--- config.mk ---
export PLATFORM = ihp-sg13g2
export DESIGN_NAME = axis_fifo_arbiter_flat
export DESIGN_NICKNAME = d
export VERILOG_FILES = /design/src/rtl/axis_fifo_arbiter_pkg.sv /design/src/rtl/axis_fifo_arbiter_if.sv /design/src/rtl/axis_fifo_arbiter_rr_select.sv /design/src/rtl/axis_fifo_arbiter.sv /design/src/flat_wrapper.sv
export SDC_FILE = /design/constraint.sdc
export NUM_CORES = 1
export LEC_CHECK = 0
export ABC_CLOCK_PERIOD_IN_PS = 900
export BUFFER_PORTS_ARGS = -buffer_cell sg13g2_buf_4
export CAP_MARGIN = 20
export CORE_MARGIN = 18
export CORE_UTILIZATION = 39
export CTS_BUF_LIST = sg13g2_buf_4 sg13g2_buf_8
export DETAILED_ROUTE_END_ITERATION = 10
export GPL_TIMING_DRIVEN = 0
export PLACE_DENSITY = 0.75
export SLEW_MARGIN = 10
export SYNTH_ARGS = -nofsm -noshare
export SYNTH_HDL_FRONTEND = slang
export SYNTH_HIERARCHICAL = 1
export SYNTH_SLANG_ARGS = --single-unit
--- constraint.sdc ---
create_clock -name aclk -period 0.9 [get_ports aclk]
set_input_delay 0.09 -clock aclk [delete_from_list [all_inputs] [get_ports aclk]]
set_output_delay 0.09 -clock aclk [all_outputs]
set_load 0.01 [all_outputs]
--- src/rtl/axis_fifo_arbiter_pkg.sv ---
// Shared helpers for the AXI-Stream FIFO arbiter and its round-robin selector.
package axis_fifo_arbiter_pkg;

  // Ceiling log2. Returns 0 for value <= 1. Callers add headroom where they need it.
  function automatic int clogb2(input int value);
    int v;
    int result;
    v      = value - 1;
    result = 0;
    while (v > 0) begin
      result = result + 1;
      v      = v >> 1;
    end
    return result;
  endfunction

endpackage

--- src/rtl/axis_fifo_arbiter_if.sv ---
// Stream bundle around the arbiter: NUM_PORTS packed requesters in, one FIFO-facing stream out.
// The master modport is the arbiter's view (it masters the FIFO stream); slave is the surroundings.
interface axis_fifo_arbiter_if #(
  parameter int NUM_PORTS  = 4,
  parameter int BUS_WIDTH  = 1,
  parameter int USER_WIDTH = 1,
  parameter int DEST_WIDTH = 1
);
  logic [NUM_PORTS-1:0]              s_axis_tvalid;
  logic [NUM_PORTS-1:0]              s_axis_tready;
  logic [NUM_PORTS*BUS_WIDTH*8-1:0]  s_axis_tdata;
  logic [NUM_PORTS*BUS_WIDTH-1:0]    s_axis_tkeep;
  logic [NUM_PORTS-1:0]              s_axis_tlast;
  logic [NUM_PORTS*USER_WIDTH-1:0]   s_axis_tuser;
  logic [NUM_PORTS*DEST_WIDTH-1:0]   s_axis_tdest;

  logic                              m_axis_tvalid;
  logic                              m_axis_tready;
  logic [BUS_WIDTH*8-1:0]            m_axis_tdata;
  logic [BUS_WIDTH-1:0]              m_axis_tkeep;
  logic                              m_axis_tlast;
  logic [USER_WIDTH-1:0]             m_axis_tuser;
  logic [DEST_WIDTH-1:0]             m_axis_tdest;

  logic [NUM_PORTS-1:0]              grant;
  logic                              busy;

  modport master (
    input  s_axis_tvalid, s_axis_tdata, s_axis_tkeep, s_axis_tlast, s_axis_tuser, s_axis_tdest,
    output s_axis_tready,
    output m_axis_tvalid, m_axis_tdata, m_axis_tkeep, m_axis_tlast, m_axis_tuser, m_axis_tdest,
    input  m_axis_tready,
    output grant, busy
  );

  modport slave (
    output s_axis_tvalid, s_axis_tdata, s_axis_tkeep, s_axis_tlast, s_axis_tuser, s_axis_tdest,
    input  s_axis_tready,
    input  m_axis_tvalid, m_axis_tdata, m_axis_tkeep, m_axis_tlast, m_axis_tuser, m_axis_tdest,
    output m_axis_tready,
    input  grant, busy
  );
endinterface

--- src/rtl/axis_fifo_arbiter_rr_select.sv ---
// Combinational round-robin pick: first requester strictly after i_ptr, scanning upward with wrap.
// Generic enough to be shared by any scheduler that keeps a last-grant pointer.
module axis_arb_rr_select
  import axis_fifo_arbiter_pkg::*;
#(
  parameter int NUM_PORTS = 4,
  parameter int IDX_W     = clogb2(NUM_PORTS)
) (
  input  logic [NUM_PORTS-1:0] i_req,
  input  logic [IDX_W-1:0]     i_ptr,
  output logic [NUM_PORTS-1:0] o_grant,
  output logic [IDX_W-1:0]     o_idx,
  output logic                 o_valid
);
  logic w_found;

  // Two passes: ports above the pointer first, then wrap to the ports at or below it.
  always_comb begin
    o_grant = '0;
    o_idx   = '0;
    w_found = 1'b0;
    for (int j = 0; j < NUM_PORTS; j++) begin
      if (!w_found && i_req[j] && (j > int'(i_ptr))) begin
        w_found    = 1'b1;
        o_grant[j] = 1'b1;
        o_idx      = IDX_W'(j);
      end
    end
    for (int j = 0; j < NUM_PORTS; j++) begin
      if (!w_found && i_req[j] && (j <= int'(i_ptr))) begin
        w_found    = 1'b1;
        o_grant[j] = 1'b1;
        o_idx      = IDX_W'(j);
      end
    end
    o_valid = w_found;
  end
endmodule

--- src/rtl/axis_fifo_arbiter.sv ---
// Packet-aware round-robin arbiter sharing one FIFO write stream between NUM_PORTS requesters.
// Grant is held for a whole packet (or up to BURST_LEN beats); one idle cycle separates grants.
module axis_fifo_arbiter
  import axis_fifo_arbiter_pkg::*;
#(
  parameter int NUM_PORTS   = 4,
  parameter int BUS_WIDTH   = 1,
  parameter int USER_WIDTH  = 1,
  parameter int DEST_WIDTH  = 1,
  parameter int PACKET_MODE = 1,
  parameter int BURST_LEN   = 16
) (
  input  logic                aclk,
  input  logic                arst,
  axis_fifo_arbiter_if.master bus
);
  localparam int DATA_W = BUS_WIDTH * 8;
  localparam int IDX_W  = clogb2(NUM_PORTS);
  localparam int CNT_W  = clogb2(BURST_LEN) + 1;

  localparam logic ST_IDLE   = 1'b0;
  localparam logic ST_ACTIVE = 1'b1;

  localparam logic [CNT_W-1:0] CNT_LAST  = CNT_W'(BURST_LEN - 1);
  localparam logic [IDX_W-1:0] PTR_RESET = IDX_W'(NUM_PORTS - 1);
  localparam logic             BURST_CAP = (PACKET_MODE == 0);

  logic                 r_state;
  logic                 w_state_next;
  logic [NUM_PORTS-1:0] r_grant;
  logic [NUM_PORTS-1:0] w_grant_next;
  logic [IDX_W-1:0]     r_ptr;
  logic [IDX_W-1:0]     w_ptr_next;
  logic [CNT_W-1:0]     r_cnt;
  logic [CNT_W-1:0]     w_cnt_next;

  logic [NUM_PORTS-1:0] w_sel_grant;
  logic [IDX_W-1:0]     w_sel_idx;
  logic                 w_sel_valid;
  logic                 w_g_tvalid;
  logic                 w_g_tlast;
  logic                 w_beat;
  logic                 w_release;

  axis_arb_rr_select #(
    .NUM_PORTS (NUM_PORTS),
    .IDX_W     (IDX_W)
  ) u_rr_select (
    .i_req   (bus.s_axis_tvalid),
    .i_ptr   (r_ptr),
    .o_grant (w_sel_grant),
    .o_idx   (w_sel_idx),
    .o_valid (w_sel_valid)
  );

  // r_grant is all-zero outside ACTIVE, so these are naturally gated by state.
  assign w_g_tvalid = |(bus.s_axis_tvalid & r_grant);
  assign w_g_tlast  = |(bus.s_axis_tlast & r_grant);
  assign w_beat     = w_g_tvalid & bus.m_axis_tready;
  assign w_release  = w_beat & (w_g_tlast | (BURST_CAP & (r_cnt == CNT_LAST)));

  always_ff @(posedge aclk or posedge arst) begin
    if (arst) begin
      r_state <= ST_IDLE;
      r_grant <= '0;
      r_ptr   <= PTR_RESET;
      r_cnt   <= '0;
    end else begin
      r_state <= w_state_next;
      r_grant <= w_grant_next;
      r_ptr   <= w_ptr_next;
      r_cnt   <= w_cnt_next;
    end
  end

  always_comb begin
    w_state_next = r_state;
    w_grant_next = r_grant;
    w_ptr_next   = r_ptr;
    w_cnt_next   = r_cnt;
    case (r_state)
      ST_IDLE: begin
        if (w_sel_valid) begin
          w_state_next = ST_ACTIVE;
          w_grant_next = w_sel_grant;
          w_ptr_next   = w_sel_idx;
          w_cnt_next   = '0;
        end
      end
      ST_ACTIVE: begin
        if (w_release) begin
          w_state_next = ST_IDLE;
          w_grant_next = '0;
          w_cnt_next   = '0;
        end else if (w_beat) begin
          w_cnt_next = r_cnt + 1'b1;
        end
      end
    endcase
  end

  always_comb begin
    bus.m_axis_tdata = '0;
    bus.m_axis_tkeep = '0;
    bus.m_axis_tuser = '0;
    bus.m_axis_tdest = '0;
    for (int k = 0; k < NUM_PORTS; k++) begin
      if (r_grant[k]) begin
        bus.m_axis_tdata = bus.s_axis_tdata[k*DATA_W +: DATA_W];
        bus.m_axis_tkeep = bus.s_axis_tkeep[k*BUS_WIDTH +: BUS_WIDTH];
        bus.m_axis_tuser = bus.s_axis_tuser[k*USER_WIDTH +: USER_WIDTH];
        bus.m_axis_tdest = bus.s_axis_tdest[k*DEST_WIDTH +: DEST_WIDTH];
      end
    end
    bus.m_axis_tvalid = w_g_tvalid;
    bus.m_axis_tlast  = w_g_tlast;
    bus.s_axis_tready = r_grant & {NUM_PORTS{bus.m_axis_tready}};
    bus.grant         = r_grant;
    bus.busy          = (r_state == ST_ACTIVE);
  end
endmodule
--- src/flat_wrapper.sv ---
// flat-port wrapper written by rule: the top's interface ports become plain ports
module axis_fifo_arbiter_flat import axis_fifo_arbiter_pkg::*;
#(
  parameter int NUM_PORTS   = 4,
  parameter int BUS_WIDTH   = 1,
  parameter int USER_WIDTH  = 1,
  parameter int DEST_WIDTH  = 1,
  parameter int PACKET_MODE = 1,
  parameter int BURST_LEN   = 16
)
  (aclk, arst, bus_s_axis_tvalid, bus_s_axis_tdata, bus_s_axis_tkeep, bus_s_axis_tlast, bus_s_axis_tuser, bus_s_axis_tdest, bus_s_axis_tready, bus_m_axis_tvalid, bus_m_axis_tdata, bus_m_axis_tkeep, bus_m_axis_tlast, bus_m_axis_tuser, bus_m_axis_tdest, bus_m_axis_tready, bus_grant, bus_busy);
  axis_fifo_arbiter_if #(.NUM_PORTS(NUM_PORTS), .BUS_WIDTH(BUS_WIDTH), .USER_WIDTH(USER_WIDTH), .DEST_WIDTH(DEST_WIDTH)) bus_i ();
  input  logic aclk;
  input  logic arst;
  input wire logic [$bits(bus_i.s_axis_tvalid)-1:0] bus_s_axis_tvalid;
  input wire logic [$bits(bus_i.s_axis_tdata)-1:0] bus_s_axis_tdata;
  input wire logic [$bits(bus_i.s_axis_tkeep)-1:0] bus_s_axis_tkeep;
  input wire logic [$bits(bus_i.s_axis_tlast)-1:0] bus_s_axis_tlast;
  input wire logic [$bits(bus_i.s_axis_tuser)-1:0] bus_s_axis_tuser;
  input wire logic [$bits(bus_i.s_axis_tdest)-1:0] bus_s_axis_tdest;
  output wire logic [$bits(bus_i.s_axis_tready)-1:0] bus_s_axis_tready;
  output wire logic [$bits(bus_i.m_axis_tvalid)-1:0] bus_m_axis_tvalid;
  output wire logic [$bits(bus_i.m_axis_tdata)-1:0] bus_m_axis_tdata;
  output wire logic [$bits(bus_i.m_axis_tkeep)-1:0] bus_m_axis_tkeep;
  output wire logic [$bits(bus_i.m_axis_tlast)-1:0] bus_m_axis_tlast;
  output wire logic [$bits(bus_i.m_axis_tuser)-1:0] bus_m_axis_tuser;
  output wire logic [$bits(bus_i.m_axis_tdest)-1:0] bus_m_axis_tdest;
  input wire logic [$bits(bus_i.m_axis_tready)-1:0] bus_m_axis_tready;
  output wire logic [$bits(bus_i.grant)-1:0] bus_grant;
  output wire logic [$bits(bus_i.busy)-1:0] bus_busy;
  assign bus_i.s_axis_tvalid = bus_s_axis_tvalid;
  assign bus_i.s_axis_tdata = bus_s_axis_tdata;
  assign bus_i.s_axis_tkeep = bus_s_axis_tkeep;
  assign bus_i.s_axis_tlast = bus_s_axis_tlast;
  assign bus_i.s_axis_tuser = bus_s_axis_tuser;
  assign bus_i.s_axis_tdest = bus_s_axis_tdest;
  assign bus_s_axis_tready = bus_i.s_axis_tready;
  assign bus_m_axis_tvalid = bus_i.m_axis_tvalid;
  assign bus_m_axis_tdata = bus_i.m_axis_tdata;
  assign bus_m_axis_tkeep = bus_i.m_axis_tkeep;
  assign bus_m_axis_tlast = bus_i.m_axis_tlast;
  assign bus_m_axis_tuser = bus_i.m_axis_tuser;
  assign bus_m_axis_tdest = bus_i.m_axis_tdest;
  assign bus_i.m_axis_tready = bus_m_axis_tready;
  assign bus_grant = bus_i.grant;
  assign bus_busy = bus_i.busy;
  axis_fifo_arbiter #(.NUM_PORTS(NUM_PORTS), .BUS_WIDTH(BUS_WIDTH), .USER_WIDTH(USER_WIDTH), .DEST_WIDTH(DEST_WIDTH), .PACKET_MODE(PACKET_MODE), .BURST_LEN(BURST_LEN)) u_core (.aclk(aclk), .arst(arst), .bus(bus_i));
endmodule
==> Word-level counts from Yosys, hierarchy flattened <==
Cells that the tools add are included.
{ "totals": {"inputBits": 55, "reg_bits": 7} }
{ "classes": {"n_lt_le_gt_ge": 6, "reduce_logical": 22, "bitwise_logic": 6, "n_eq_ne": 2, "muxes": 42} }
{ "ops": {"columns": ["op", "count"], "rows": [
  ["8-bit two-way mux", 4],
  ["1-bit two-way mux", 28],
  ["4-bit AND", 3],
  ["1-bit logical AND", 12],
  ["2-bit two-way mux", 6],
  ["4-bit two-way mux", 2],
  ["4-bit case mux with 2 select lines", 1],
  ["4-bit OR reduction", 2],
  ["1-bit zero test", 6],
  ["2-bit greater-than comparator, first input constant", 2],
  ["2-bit <= comparator, first input constant", 2],
  ["2-bit != test, second input constant", 2],
  ["2-bit AND reduction", 2],
  ["1-bit AND", 2],
  ["1-bit by 2-bit greater-than comparator with 1-bit output, first input constant", 1],
  ["1-bit by 2-bit <= comparator with 1-bit output, first input constant", 1],
  ["1-bit case mux with 2 select lines", 1],
  ["1-bit inverter", 1]
]} }

==> Depth between registers and ports, before layout <==
Gate-level depths: netlist of the first run.
{ "depth": {"depth_word": 28, "depth_mapped": 7} }

==> Modules after synthesis <==
The synthesis of the first run kept the hierarchy.
{ "modules_own_cells": {"columns": ["mod", "area_each_um2", "n_inst", "cells_per_inst", "seq_area_each_um2"], "rows": [
  ["axis_fifo_arbiter", 1275.4, 1, 106, 342.9],
  ["axis_arb_rr_select", 344.7, 1, 37, 0.0]
]} }

==> Worst setup path after synthesis of the first run <==
Ideal clock, no wire load.
{ "synth_timing": {"path_type": "reg-to-reg", "start": "reg u_core.r_grant[3], in the netlist u_core/bus.grant[3]", "end": "reg u_core.r_state, in the netlist u_core/bus.busy", "setup_time_ns": 0.130, "n_path_buf": 1, "period_less_slack_ns": 0.830, "t_required_ns": 0.770, "path_stages_with_launch": 5, "arrival_time_ns": 0.700, "slack_ns": 0.070, "path_cell_list": "dfrbpq_1 -> buf_8 -> a22oi_1 -> a221oi_1 -> nor2_1"} }
{ "synth_via": {"elab_chain_len": 6} }
{ "synth_rtl": {"columns": ["element", "line", "text"], "rows": [
  ["from (decl)", "axis_fifo_arbiter.sv:30", "logic [NUM_PORTS-1:0] r_grant;"],
  ["from (signal assigned)", "axis_fifo_arbiter.sv:70", "r_grant <= w_grant_next;"],
  ["4-bit AND", "axis_fifo_arbiter.sv:57", "assign w_g_tvalid = |(bus.s_axis_tvalid & r_grant);"],
  ["4-bit OR reduction", "axis_fifo_arbiter.sv:57", null],
  ["1-bit AND", "axis_fifo_arbiter.sv:59", "assign w_beat = w_g_tvalid & bus.m_axis_tready;"],
  ["1-bit AND *", "axis_fifo_arbiter.sv:60", "assign w_release = w_beat & (w_g_tlast | (BURST_CAP & (r_cnt == CNT_LAST)));"],
  ["1-bit two-way mux *", "axis_fifo_arbiter.sv:91", "if (w_release) begin"],
  ["1-bit case mux with 2 select lines *", "axis_fifo_arbiter.sv:81", "case (r_state)"],
  ["net u_core.w_state_next", "axis_fifo_arbiter.sv:29", "logic w_state_next;"],
  ["to (signal assigned)", "axis_fifo_arbiter.sv:69", "r_state <= w_state_next;"],
  ["to (decl)", "axis_fifo_arbiter.sv:28", "logic r_state;"]
]} }
Mark *: on every way through the listed nets, which the timed path passes. The rest lies on a longest branch.
A chain may end at the register's enable or synchronous reset.

==> Worst setup path in the final report of the first run <==
{ "layout_timing": {"start": "reg u_core.r_grant[0], in the netlist u_core/bus.grant[0]", "end": "out bus_m_axis_tdata[5]"} }
{ "layout_via": {"elab_chain_len": 4} }
{ "layout_rtl": {"columns": ["element", "line", "text"], "rows": [
  ["8-bit two-way mux (4 in series)", "axis_fifo_arbiter.sv:108", "if (r_grant[k]) begin"],
  ["to (decl)", "flat_wrapper.sv:23", "output wire logic [$bits(bus_i.m_axis_tdata)-1:0] bus_m_axis_tdata;"]
]} }
Every way passes these cells.

==> impl_metrics.xml, run 1 <==
<?xml version="1.0" encoding="UTF-8"?>
<metrics>
  <group name="status">
    <metric name="result_of_the_run" unit="">finished, violations left</metric>
    <metric name="failed_checks" unit="">setup timing</metric>
  </group>
  <group name="clock_tree">
    <metric name="clk-insertion-delay-late" unit="ns">0.17</metric>
    <metric name="cts-root-buf" unit="">sg13g2_buf_4</metric>
    <metric name="worst_setup_hold_path_clk_slew" unit="ns">0.04</metric>
    <metric name="clock_sinks" unit="">7</metric>
    <metric name="cts_buf_count" unit="">3</metric>
    <metric name="clock_tree.htree_level_count" unit="">1</metric>
    <metric name="ctsLongestPathBuffers" unit="">2</metric>
    <metric name="tritoncts_clock_tree" unit="">built</metric>
  </group>
  <group name="worst_setup_path">
    <metric name="crit_fanout" unit="">8</metric>
    <metric name="startpoint_type" unit="">flip-flop</metric>
    <metric name="reg2regPathDepth" unit="">5</metric>
    <metric name="crit_end" unit="">bus_m_axis_tdata[5]</metric>
    <metric name="reg2reg_setup_slack" unit="ns">-0.11</metric>
    <metric name="crit-reg2reg-capture" unit="">u_core/bus.grant[2]</metric>
    <metric name="regToRegStartpoint" unit="">u_core/bus.grant[1]</metric>
    <metric name="crit_required" unit="ns">0.81</metric>
    <metric name="nature_of_the_critical_path_endpoint" unit="">primary output</metric>
    <metric name="worst-endpoint-arrival" unit="ns">0.98</metric>
    <metric name="crit_start" unit="">u_core/bus.grant[0]</metric>
    <metric name="criticalPathCategory" unit="">flip-flop to primary output</metric>
  </group>
  <group name="placement">
    <metric name="gp_congestion" unit="">0.509</metric>
    <metric name="numPlacedInstances" unit="">226</metric>
    <metric name="place_ws" unit="ns">-0.228</metric>
    <metric name="detailed_place_hpwl" unit="um">5380</metric>
    <metric name="portBuffers" unit="">76</metric>
  </group>
  <group name="global_route">
    <metric name="grt_max_degree" unit="">9</metric>
    <metric name="first_global_vias" unit="">1398</metric>
    <metric name="grt_first_pass_wirelength" unit="um">9830</metric>
    <metric name="antenna_found_initial" unit="">0</metric>
    <metric name="global_route.usage.total" unit="">0.0918</metric>
    <metric name="grt_remaining_overflow" unit="">0</metric>
  </group>
  <group name="logic_synthesis">
    <metric name="synth_xor_xnor_area_share" unit="">0</metric>
    <metric name="synthesis.yosys.warnings" unit="">5</metric>
    <metric name="net_count_after_synthesis" unit="">198</metric>
    <metric name="synth-simple-area-share" unit="">0.351</metric>
    <metric name="synthesis.area" unit="sq mm">0.00162</metric>
    <metric name="post-synth-top-count-cell" unit="">sg13g2_nand2_1</metric>
    <metric name="synthCells" unit="">143</metric>
    <metric name="netlist.area_leader.share" unit="">0.212</metric>
    <metric name="postSynthAreaPerCell" unit="sq um">11.3</metric>
    <metric name="synth_comb_area_leader" unit="">simple AND/OR/NAND/NOR gates</metric>
    <metric name="synth.lib_cells_used.distinct" unit="">18</metric>
    <metric name="ys_top_cells_by_area" unit="">sg13g2_dfrbpq_1, sg13g2_nand2b_1, sg13g2_a221oi_1</metric>
    <metric name="portion_of_the_post_synthesis_area_used_by_sequential_elements" unit="">0.212</metric>
    <metric name="synth_compound_area_frac" unit="">0.324</metric>
    <metric name="yosys-top-cells-count" unit="">sg13g2_nand2_1, sg13g2_nand2b_1, sg13g2_o21ai_1</metric>
    <metric name="yosys-mux-area-fraction" unit="">0.0123</metric>
    <metric name="synth_ff_type" unit="">sg13g2_dfrbpq_1</metric>
    <metric name="synth.ff_latch_count" unit="">7</metric>
    <metric name="synth_top_cell_by_area" unit="">sg13g2_dfrbpq_1</metric>
  </group>
  <group name="timing">
    <metric name="final_hold_viol_count" unit="">0</metric>
    <metric name="tightest_slew_margin_relative_to_the_limit" unit="">0.921</metric>
    <metric name="fmaxAchievable" unit="MHz">939</metric>
    <metric name="max_slew_vio_count" unit="">0</metric>
    <metric name="hold_slack" unit="ns">0.196</metric>
    <metric name="fin_crit" unit="ns">1.07</metric>
    <metric name="tightestPinTransition" unit="ns">0.198</metric>
    <metric name="fanout_violations" unit="">0</metric>
    <metric name="grt_setup_unrepaired" unit="">yes</metric>
    <metric name="setup_viol" unit="">17</metric>
    <metric name="fin_worst_setup_slack" unit="ns">-0.165</metric>
    <metric name="worst_clock_skew" unit="ns">0.00303</metric>
    <metric name="finalCritPeriodShare" unit="">1.18</metric>
  </group>
  <group name="finish">
    <metric name="final_net_count" unit="">297</metric>
    <metric name="seqCellArea" unit="sq um">352</metric>
    <metric name="layout.core_utilization" unit="">0.809</metric>
    <metric name="final.fill_count" unit="">157</metric>
    <metric name="layout-drive-gt1-share" unit="">0.444</metric>
    <metric name="area_of_combinational_cells_with_multiple_inputs" unit="sq mm">0.00112</metric>
    <metric name="antenna_cells" unit="">0</metric>
    <metric name="synthesis_to_layout_area_growth" unit="%">92.8</metric>
    <metric name="layout.cells.non_filler" unit="">241</metric>
  </group>
  <group name="drt">
    <metric name="route.detailed.wl_per_inst" unit="um">27.8</metric>
    <metric name="detail_route.wirelength" unit="um">6710</metric>
    <metric name="top_layer_in_use" unit="">Metal5</metric>
    <metric name="routed-wl-metal4" unit="um">366</metric>
    <metric name="post-route-drc-count" unit="">0</metric>
    <metric name="detail_route.iter0.violations" unit="">143</metric>
    <metric name="firstDrtPassIters" unit="">4</metric>
    <metric name="wl_metal2" unit="um">3050</metric>
    <metric name="vias" unit="">1430</metric>
    <metric name="wl_metal3" unit="um">3290</metric>
    <metric name="antenna_violating_nets_post_route" unit="">0</metric>
    <metric name="post_drt_via_cell_ratio" unit="">5.93</metric>
  </group>
  <group name="floorplanning">
    <metric name="core_area" unit="sq mm">0.00386</metric>
    <metric name="die_area" unit="sq mm">0.0101</metric>
    <metric name="boundaryPins" unit="">77</metric>
    <metric name="tap_cells" unit="">0</metric>
    <metric name="die_x" unit="um">100</metric>
    <metric name="fp.dieH" unit="um">100</metric>
    <metric name="rows" unit="">16</metric>
    <metric name="start_util" unit="">0.420</metric>
  </group>
  <group name="hold_path">
    <metric name="holdCritPathClass" unit="">primary input to flip-flop</metric>
    <metric name="worst_hold_path.num_cells" unit="">5</metric>
  </group>
  <group name="pwr">
    <metric name="worst_ir_drop_vdd" unit="V">0.00929</metric>
    <metric name="fin_total_pwr" unit="uW">3130</metric>
    <metric name="power.density" unit="mW/mm^2">1000</metric>
    <metric name="power.static_leakage" unit="uW">0.0852</metric>
  </group>
  <group name="flow_run">
    <metric name="count_of_maximum_capacitance_violations" unit="">0</metric>
  </group>
</metrics>
[critical path: stages (launching register included)]
cell and delay [ns]:
sg13g2_dfrbpq_2 0.19, sg13g2_nor2b_2 0.11, sg13g2_buf_2 0.10, sg13g2_buf_8 0.08
sg13g2_a221oi_1 0.07, sg13g2_o21ai_1 0.13, sg13g2_buf_4 0.13
[power breakdown]
part	switching (uW)	total, uW	internal, uW
logic	971	2290	1320
clock network	85.4	211	125
registers	59.4	627	567
total	1120	3130	2020
[flip-flops by register name, indices dropped and copies added, names as in the netlist]
register	flops
u_core/r_ptr	2
u_core/bus.busy	1
u_core/bus.grant	4
[kinds of logic after synthesis]
kind of cell           Yosys count
AOI/OAI and AO/OA               48
muxes                            1
buffers and inverters           18
and+or+nand+nor                 69
DFF                              7
[what timing repair did]
item	in CTS	in global routing
pin swaps	14	14
endpoints found under the setup margin	20	22
gates resized for setup	34	8
gates cloned	0	0
hold buffers	0	0
setup buffers	9	4
[cell usage in the layout (no fill, tap or decap), drive strengths merged]
master  synthesis  routed
o21ai          20      20
mux2            1       1
nand2b         26      26
dfrbpq          7       7
buf             9     106
a21oi           8       8
nor2            6       6
a221oi         14      14
nor2b           3       3
a21o            1       1
inv             9      10
nand3           1       1
nand2          27      27
and2            5       5
a22oi           5       5
or2             1       1
[final cells by class]
cell class | instances | area share
multi-input cells | 118 | 0.357
repair buffers | 95 | 0.451
inverters | 9 | 0.0174
clock inverters | 1 | 0.00174
plain buffers | 8 | 0.0465
clock buffers | 3 | 0.0139
flip-flops and latches | 7 | 0.113
[worst min path at each step]
| stage | startpoint | slack [ns] | to |
|---|---|---|---|
| after floorplan | bus_m_axis_tready | 0.25 | bus_s_axis_tready[3] |
| after global placement | u_core/r_ptr[1] | 0.29 | u_core/r_ptr[1] |
| after detailed placement | u_core/r_ptr[0] | 0.29 | u_core/r_ptr[0] |
| after CTS | bus_s_axis_tvalid[2] | 0.19 | u_core/bus.grant[2] |
| after global routing | bus_s_axis_tvalid[2] | 0.23 | u_core/bus.grant[2] |
| final | bus_s_axis_tvalid[2] | 0.20 | u_core/bus.grant[2] |
[metrics by stage]
stage	setup TNS (ns)	cell area (sq um)
floorplan	0	1620
global placement	-0.632	2720
detailed placement	-2.53	2770
CTS	-1.37	3060
global route	-3.24	3120
finish	-2.12	3120
[metal layers]
layer   vias up  global-route usage
Metal1      704                   -
Metal2      657               0.224
Metal3       67               0.151
Metal4        2                   0
Metal5        -                   0
No activity file was read; power rests on OpenSTA's default activity.
==> run 2: changes to the inputs <==
Settings changed: CORE_AREA from default to 18 18 81 84, CORE_MARGIN 18 to default, CORE_UTILIZATION 39 to default, DIE_AREA from default to 0 0 99 102, PLACE_DENSITY 0.75 to 0.73, SYNTH_HIERARCHICAL 1 to default.
==> run 2 against run 1 <==
Clock power fell by 9.5%. Synthesized cell count fell by 24%. Global-route usage shrank 1.7 points. First-iteration DRC count decreased by 22%. Cell area fell by 6.3%. Register-to-register slack got worse by 0.03 ns. The flow still finishes with violations (setup timing). Hold slack worse by 0.011 ns. Total power grew 14%. Largest power group unchanged.
==> impl_metrics.xml, run 2 <==
<?xml version="1.0" encoding="UTF-8"?>
<metrics>
  <group name="status">
    <metric name="failed_checks" unit="">setup timing</metric>
    <metric name="result_of_the_run" unit="">finished, violations left</metric>
  </group>
  <group name="timing">
    <metric name="tightestPinTransition" unit="ns">0.179</metric>
    <metric name="max_slew_vio_count" unit="">0</metric>
    <metric name="grt_setup_unrepaired" unit="">yes</metric>
    <metric name="final_hold_viol_count" unit="">0</metric>
    <metric name="finalCritPeriodShare" unit="">1.28</metric>
    <metric name="fmaxAchievable" unit="MHz">868</metric>
    <metric name="setup_viol" unit="">19</metric>
    <metric name="fin_crit" unit="ns">1.15</metric>
    <metric name="setup_total_negative_slack" unit="ns">-2.84</metric>
    <metric name="worst_clock_skew" unit="ns">0.00146</metric>
    <metric name="tightest_slew_margin_relative_to_the_limit" unit="">0.929</metric>
    <metric name="fanout_violations" unit="">0</metric>
    <metric name="fin_worst_setup_slack" unit="ns">-0.252</metric>
  </group>
  <group name="worst_setup_path">
    <metric name="crit_fanout" unit="">2</metric>
    <metric name="regToRegStartpoint" unit="">u_core.bus.grant[1]</metric>
    <metric name="startpoint_type" unit="">flip-flop</metric>
    <metric name="crit-reg2reg-capture" unit="">u_core.bus.grant[2]</metric>
    <metric name="nature_of_the_critical_path_endpoint" unit="">primary output</metric>
    <metric name="reg2reg_setup_slack" unit="ns">-0.14</metric>
    <metric name="criticalPathCategory" unit="">flip-flop to primary output</metric>
    <metric name="worst-endpoint-arrival" unit="ns">1.06</metric>
    <metric name="crit_required" unit="ns">0.81</metric>
    <metric name="reg2regPathDepth" unit="">7</metric>
  </group>
  <group name="finish">
    <metric name="layout.cells.most_common" unit="">sg13g2_buf_4</metric>
    <metric name="layout-drive-gt1-share" unit="">0.488</metric>
    <metric name="antenna_cells" unit="">0</metric>
    <metric name="final.fill_count" unit="">189</metric>
    <metric name="seqCellArea" unit="sq um">350</metric>
    <metric name="synthesis_to_layout_area_growth" unit="%">109</metric>
    <metric name="largest_register_ff_count" unit="">4</metric>
    <metric name="area_of_combinational_cells_with_multiple_inputs" unit="sq um">942</metric>
    <metric name="mostFrequentLayoutCells" unit="">sg13g2_buf_4, sg13g2_buf_8, sg13g2_nand2_1</metric>
    <metric name="final_net_count" unit="">259</metric>
  </group>
  <group name="hold_path">
    <metric name="holdCritPathClass" unit="">primary input to flip-flop</metric>
    <metric name="hold_start" unit="">bus_s_axis_tvalid[0]</metric>
    <metric name="worst_hold_path.num_cells" unit="">3</metric>
    <metric name="holdPathEnd" unit="">u_core.bus.busy</metric>
  </group>
  <group name="global_route">
    <metric name="global_route.usage.total" unit="">0.0748</metric>
    <metric name="grt_remaining_overflow" unit="">0</metric>
    <metric name="grt_max_degree" unit="">9</metric>
    <metric name="grt_first_pass_wirelength" unit="um">8390</metric>
    <metric name="antenna_found_initial" unit="">0</metric>
    <metric name="first_global_vias" unit="">1124</metric>
  </group>
  <group name="floorplanning">
    <metric name="tap_cells" unit="">0</metric>
    <metric name="core_area" unit="sq mm">0.00401</metric>
    <metric name="start_util" unit="">0.349</metric>
    <metric name="rows" unit="">17</metric>
    <metric name="die_x" unit="um">99</metric>
    <metric name="die_area" unit="sq mm">0.0101</metric>
    <metric name="fp.dieH" unit="um">102</metric>
    <metric name="boundaryPins" unit="">77</metric>
  </group>
  <group name="drt">
    <metric name="route.detailed.wl_per_inst" unit="um">27.7</metric>
    <metric name="vias" unit="">1155</metric>
    <metric name="detail_route.iter0.violations" unit="">111</metric>
    <metric name="post-route-drc-count" unit="">0</metric>
    <metric name="firstDrtPassIters" unit="">5</metric>
    <metric name="antenna_violating_nets_post_route" unit="">0</metric>
    <metric name="detail_route.wirelength" unit="um">5620</metric>
    <metric name="post_drt_via_cell_ratio" unit="">5.69</metric>
  </group>
  <group name="clock_tree">
    <metric name="ctsLongestPathBuffers" unit="">2</metric>
    <metric name="cts_buf_count" unit="">3</metric>
    <metric name="worst_setup_hold_path_clk_slew" unit="ns">0.03</metric>
    <metric name="tritoncts_clock_tree" unit="">built</metric>
    <metric name="cts.hold.buffers_added" unit="">0</metric>
    <metric name="clock_sinks" unit="">7</metric>
    <metric name="clk-insertion-delay-late" unit="ns">0.16</metric>
    <metric name="cts-root-buf" unit="">sg13g2_buf_4</metric>
    <metric name="clock_tree.htree_level_count" unit="">1</metric>
  </group>
  <group name="logic_synthesis">
    <metric name="synthesis.area" unit="sq mm">0.00140</metric>
    <metric name="synth_top_cell_by_area" unit="">sg13g2_dfrbpq_1</metric>
    <metric name="netlist.area_leader.share" unit="">0.245</metric>
    <metric name="synthesis.yosys.warnings" unit="">1</metric>
    <metric name="net_count_after_synthesis" unit="">163</metric>
    <metric name="synthCells" unit="">108</metric>
    <metric name="ys_top_cells_by_area" unit="">sg13g2_dfrbpq_1, sg13g2_mux2_1, sg13g2_a22oi_1</metric>
    <metric name="synth_ff_type" unit="">sg13g2_dfrbpq_1</metric>
    <metric name="postSynthAreaPerCell" unit="sq um">13.0</metric>
    <metric name="post-synth-top-count-cell" unit="">sg13g2_nand2_1</metric>
    <metric name="portion_of_the_post_synthesis_area_used_by_sequential_elements" unit="">0.245</metric>
    <metric name="synth.lib_cells_used.distinct" unit="">20</metric>
    <metric name="synth.ff_latch_count" unit="">7</metric>
    <metric name="yosys-top-cells-count" unit="">sg13g2_nand2_1, sg13g2_a22oi_1, sg13g2_o21ai_1</metric>
  </group>
  <group name="placement">
    <metric name="detailed_place_hpwl" unit="um">4730</metric>
    <metric name="place_ws" unit="ns">-0.289</metric>
    <metric name="gp_congestion" unit="">0.495</metric>
    <metric name="portBuffers" unit="">76</metric>
  </group>
  <group name="pwr">
    <metric name="power.density" unit="mW/mm^2">1220</metric>
    <metric name="worst_ir_drop_vdd" unit="V">0.0128</metric>
    <metric name="power.static_leakage" unit="uW">0.104</metric>
    <metric name="fin_total_pwr" unit="uW">3570</metric>
  </group>
  <group name="flow_run">
    <metric name="count_of_maximum_capacitance_violations" unit="">0</metric>
  </group>
</metrics>
==> run 2: cell count changes after synthesis, sizes merged, moves of 6 or more <==
cell	delta
nand2b	-24
a22oi	+10
o21ai	-6
nand2	-11
a221oi	-11
mux2	+10
==> run 2: worst max-delay path: stages, from the launching register on <==
cell and delay (ns):
sg13g2_dfrbpq_2 0.18, sg13g2_nor2b_2 0.12, sg13g2_buf_8 0.09, sg13g2_buf_1 0.08, sg13g2_a22oi_1 0.07, sg13g2_o21ai_1 0.12
sg13g2_mux2_1 0.15, sg13g2_buf_8 0.09
==> run 2: how the worst max path moves through the flow <==
stage | slack, ns | start | endpoint | cells after the start
final | -0.25 | u_core.bus.grant[0] | bus_m_axis_tdata[0] | 7
after global routing | -0.31 | u_core.bus.grant[0] | bus_m_axis_tdata[0] | 7
after CTS | -0.21 | u_core.bus.grant[0] | bus_m_axis_tdest | 7
after detailed placement | -0.29 | u_core.bus.grant[0] | bus_m_axis_tdest | 7
after global placement | -0.16 | u_core.bus.grant[0] | bus_m_axis_tdata[1] | 6
after floorplan | 0.02 | u_core.bus.grant[2] | u_core.bus.grant[3] | 5
==> run 2: power by group <==
part | total [uW] | switching (uW) | internal [uW]
clock | 191 | 66.6 | 125
combinational | 2700 | 974 | 1720
sequential | 681 | 83.5 | 598
==> run 2: cell families (layout without fill, tap and decap cells) <==
group,after synthesis,count (layout),synth area share
compound gates,40,40,0.303
flops,7,7,0.245
mux,11,11,0.143
buf+inv,13,108,0.0843
simple gates,37,37,0.224
==> run 2: final cells by class <==
class	count	area share
clock buffers	3	0.0149
flip-flops and latches	7	0.120
repair buffers	91	0.490
plain buffers	7	0.0409
inverters	6	0.0112
clock inverters	1	0.00186
multi-input cells	88	0.322
==> run 2: what timing repair did <==
| action | CTS | global route |
|---|---|---|
| endpoints found under the setup margin | 19 | 21 |
| setup buffers | 7 | 6 |
| pin swaps | 14 | 14 |
| gates resized for setup | 32 | 7 |
==> run 2: metrics by stage <==
stage          hold slack [ns]   util  area (sq um)  cells
2_1_floorplan            0.237      -          1400    108
3_3_place_gp             0.337  0.624          2500    184
3_5_place_dp             0.351  0.633          2540    189
4_1_cts                  0.186  0.706          2830    199
5_1_grt                  0.185  0.730          2930    203
6_report                 0.185  0.730          2930    203
==> run 2: routing by layer <==
layer   wire (um)  up-vias  track usage
Metal1          -      590            -
Metal2       2880      524        0.196
Metal3       2520       39        0.111
Metal4        213        2      0.00141
Metal5          5        -            0
==> run 3: changes to the inputs <==
Settings changed: CTS_CLUSTER_DIAMETER from default to 60, MAX_ROUTING_LAYER from default to Metal4.
==> run 3 against run 2 <==
The run still ends with setup timing unresolved. Die area unchanged. Cell count fell by 0.99%. Register-to-register slack is essentially flat. Clock-buffer cell count did not move. Clock skew hardly changed. Sequential cell count did not move. Wire length fell by 0.37%. Total power fell by 1.2%. Sequential power about the same. Non-clock buffer count down 2. Via count up 0.95%.
==> impl_metrics.xml, run 3 (synthesis gave the netlist of run 2 again) <==
<?xml version="1.0" encoding="UTF-8"?>
<metrics>
  <group name="global_route">
    <metric name="grt_max_degree" unit="">9</metric>
    <metric name="first_global_vias" unit="">1134</metric>
    <metric name="grt_remaining_overflow" unit="">0</metric>
    <metric name="global_route.usage.total" unit="">0.103</metric>
    <metric name="antenna_found_initial" unit="">0</metric>
    <metric name="grt_first_pass_wirelength" unit="um">8370</metric>
  </group>
  <group name="timing">
    <metric name="tightestPinTransition" unit="ns">0.179</metric>
    <metric name="fanout_violations" unit="">0</metric>
    <metric name="hold_slack" unit="ns">0.186</metric>
    <metric name="fin_crit" unit="ns">1.14</metric>
    <metric name="worst_clock_skew" unit="ns">0.00157</metric>
    <metric name="setup_viol" unit="">18</metric>
    <metric name="finalCritPeriodShare" unit="">1.27</metric>
    <metric name="max_slew_vio_count" unit="">0</metric>
    <metric name="tightest_slew_margin_relative_to_the_limit" unit="">0.929</metric>
    <metric name="grt_setup_unrepaired" unit="">yes</metric>
    <metric name="final_hold_viol_count" unit="">0</metric>
    <metric name="fmaxAchievable" unit="MHz">874</metric>
    <metric name="fin_worst_setup_slack" unit="ns">-0.244</metric>
  </group>
  <group name="status">
    <metric name="result_of_the_run" unit="">finished, violations left</metric>
    <metric name="failed_checks" unit="">setup timing</metric>
  </group>
  <group name="finish">
    <metric name="final.fill_count" unit="">192</metric>
    <metric name="largest_register_ff_count" unit="">4</metric>
    <metric name="layout.cells.most_common" unit="">sg13g2_buf_4</metric>
    <metric name="final_net_count" unit="">257</metric>
    <metric name="seqCellArea" unit="sq um">350</metric>
    <metric name="mostFrequentLayoutCells" unit="">sg13g2_buf_4, sg13g2_buf_8, sg13g2_nand2_1</metric>
    <metric name="layout-drive-gt1-share" unit="">0.493</metric>
    <metric name="synthesis_to_layout_area_growth" unit="%">107</metric>
    <metric name="layout.cells.non_filler" unit="">201</metric>
    <metric name="area_of_combinational_cells_with_multiple_inputs" unit="sq um">942</metric>
    <metric name="antenna_cells" unit="">0</metric>
  </group>
  <group name="clock_tree">
    <metric name="tritoncts_clock_tree" unit="">built</metric>
    <metric name="cts-root-buf" unit="">sg13g2_buf_4</metric>
    <metric name="clk-insertion-delay-late" unit="ns">0.16</metric>
    <metric name="cts.hold.buffers_added" unit="">0</metric>
    <metric name="ctsLongestPathBuffers" unit="">2</metric>
    <metric name="cts_buf_count" unit="">3</metric>
    <metric name="clock_tree.htree_level_count" unit="">1</metric>
    <metric name="clock_sinks" unit="">7</metric>
    <metric name="worst_setup_hold_path_clk_slew" unit="ns">0.03</metric>
  </group>
  <group name="hold_path">
    <metric name="hold_start" unit="">bus_s_axis_tvalid[0]</metric>
    <metric name="holdCritPathClass" unit="">primary input to flip-flop</metric>
    <metric name="holdPathEnd" unit="">u_core.bus.busy</metric>
    <metric name="worst_hold_path.num_cells" unit="">3</metric>
  </group>
  <group name="worst_setup_path">
    <metric name="startpoint_type" unit="">flip-flop</metric>
    <metric name="worst-endpoint-arrival" unit="ns">1.05</metric>
    <metric name="nature_of_the_critical_path_endpoint" unit="">primary output</metric>
    <metric name="worst_path_dominant_cell_family" unit="">buffers and inverters</metric>
    <metric name="regToRegStartpoint" unit="">u_core.bus.grant[0]</metric>
    <metric name="crit-reg2reg-capture" unit="">u_core.bus.grant[2]</metric>
    <metric name="criticalPathCategory" unit="">flip-flop to primary output</metric>
    <metric name="reg2reg_setup_slack" unit="ns">-0.14</metric>
    <metric name="reg2regPathDepth" unit="">6</metric>
    <metric name="crit_required" unit="ns">0.81</metric>
    <metric name="critical_path.most_common_cell" unit="">sg13g2_buf_8</metric>
    <metric name="cpMaxStageDelayCell" unit="">sg13g2_dfrbpq_2</metric>
    <metric name="timing.critical_path.cells" unit="">nor2b_2 -&gt; buf_8 -&gt; buf_1 -&gt; a22oi_1 -&gt; o21ai_1 -&gt; mux2_1 -&gt; buf_8</metric>
    <metric name="crit_fanout" unit="">2</metric>
    <metric name="cp_slowest_stage_delay" unit="ns">0.18</metric>
    <metric name="cp_num_buf_inv" unit="">3</metric>
  </group>
  <group name="placement">
    <metric name="portBuffers" unit="">76</metric>
    <metric name="gp_congestion" unit="">0.613</metric>
    <metric name="detailed_place_hpwl" unit="um">4730</metric>
    <metric name="numPlacedInstances" unit="">189</metric>
  </group>
  <group name="drt">
    <metric name="detail_route.iter0.violations" unit="">90</metric>
    <metric name="firstDrtPassIters" unit="">4</metric>
    <metric name="antenna_violating_nets_post_route" unit="">0</metric>
    <metric name="vias" unit="">1166</metric>
    <metric name="post_drt_via_cell_ratio" unit="">5.80</metric>
    <metric name="detail_route.wirelength" unit="um">5600</metric>
    <metric name="route.detailed.wl_per_inst" unit="um">27.9</metric>
    <metric name="post-route-drc-count" unit="">0</metric>
  </group>
  <group name="pwr">
    <metric name="worst_ir_drop_vdd" unit="V">0.0108</metric>
    <metric name="power.density" unit="mW/mm^2">1220</metric>
    <metric name="power.static_leakage" unit="uW">0.105</metric>
  </group>
  <group name="floorplanning">
    <metric name="start_util" unit="">0.349</metric>
    <metric name="tap_cells" unit="">0</metric>
    <metric name="core_area" unit="sq mm">0.00401</metric>
    <metric name="fp.dieH" unit="um">102</metric>
    <metric name="rows" unit="">17</metric>
    <metric name="die_x" unit="um">99</metric>
    <metric name="boundaryPins" unit="">77</metric>
    <metric name="die_area" unit="sq mm">0.0101</metric>
  </group>
  <group name="flow_run">
    <metric name="count_of_maximum_capacitance_violations" unit="">0</metric>
  </group>
</metrics>
[run 3: area by class of cell]
type | count | share of cell area
Timing Repair Buffer | 89 | 0.485
Inverter | 6 | 0.0113
Buffer | 7 | 0.0413
Clock inverter | 1 | 0.00188
Clock buffer | 3 | 0.0150
Sequential cell | 7 | 0.121
Multi-Input combinational cell | 88 | 0.325
[run 3: per-layer routing]
| metal | GRT usage | vias up | wire length (um) |
|---|---|---|---|
| Metal4 | 0.00141 | 0 | 179 |
| Metal1 | - | 587 | - |
| Metal2 | 0.196 | 538 | 2830 |
| Metal5 | - | - | 0 |
| Metal3 | 0.111 | 41 | 2580 |
[run 3: what timing repair did]
item / in CTS / in global routing
pin swaps: 14 / 14
setup endpoints to repair: 19 / 22
gates cloned: 0 / 0
resized for setup: 32 / 5
setup buffers: 7 / 4
[run 3: metrics by stage]
| step | utilization | setup WS, ns | TNS [ns] | power, uW | cell area (sq um) |
|---|---|---|---|---|---|
| 6_report | 0.723 | -0.244 | -2.71 | 3530 | 2900 |
| 5_1_grt | 0.723 | -0.312 | -3.96 | 3720 | 2900 |
| 4_1_cts | 0.706 | -0.207 | -2.42 | 3410 | 2830 |
| 3_5_place_dp | 0.633 | -0.289 | -3.20 | 2640 | 2540 |
| 3_3_place_gp | 0.624 | -0.160 | -1.90 | 2570 | 2500 |
| 2_1_floorplan | - | 0.0173 | 0 | 1630 | 1400 |
[run 3: worst max-delay path by stage]
stage,slack (ns),depth (start not counted),startpoint,endpoint
after floorplan,0.02,5,u_core.bus.grant[2],u_core.bus.grant[3]
after global placement,-0.16,6,u_core.bus.grant[0],bus_m_axis_tdata[1]
after detailed placement,-0.29,7,u_core.bus.grant[0],bus_m_axis_tdest
after CTS,-0.21,7,u_core.bus.grant[0],bus_m_axis_tdest
after global routing,-0.31,7,u_core.bus.grant[0],bus_m_axis_tdata[0]
final,-0.24,7,u_core.bus.grant[0],bus_m_axis_tdata[0]
[run 3: worst reg2reg max path, stage by stage (launching register included)]
cell             delay (ns)
sg13g2_dfrbpq_2        0.18
sg13g2_buf_1           0.13
sg13g2_a22oi_1         0.12
sg13g2_a221oi_1        0.17
sg13g2_buf_2           0.13
sg13g2_nor2_2          0.05
sg13g2_a21o_1          0.12
[run 3: where the power goes]
part	internal, uW	switching, uW
Clock	125	66.8
Sequential	598	86.3
Combinational	1690	960
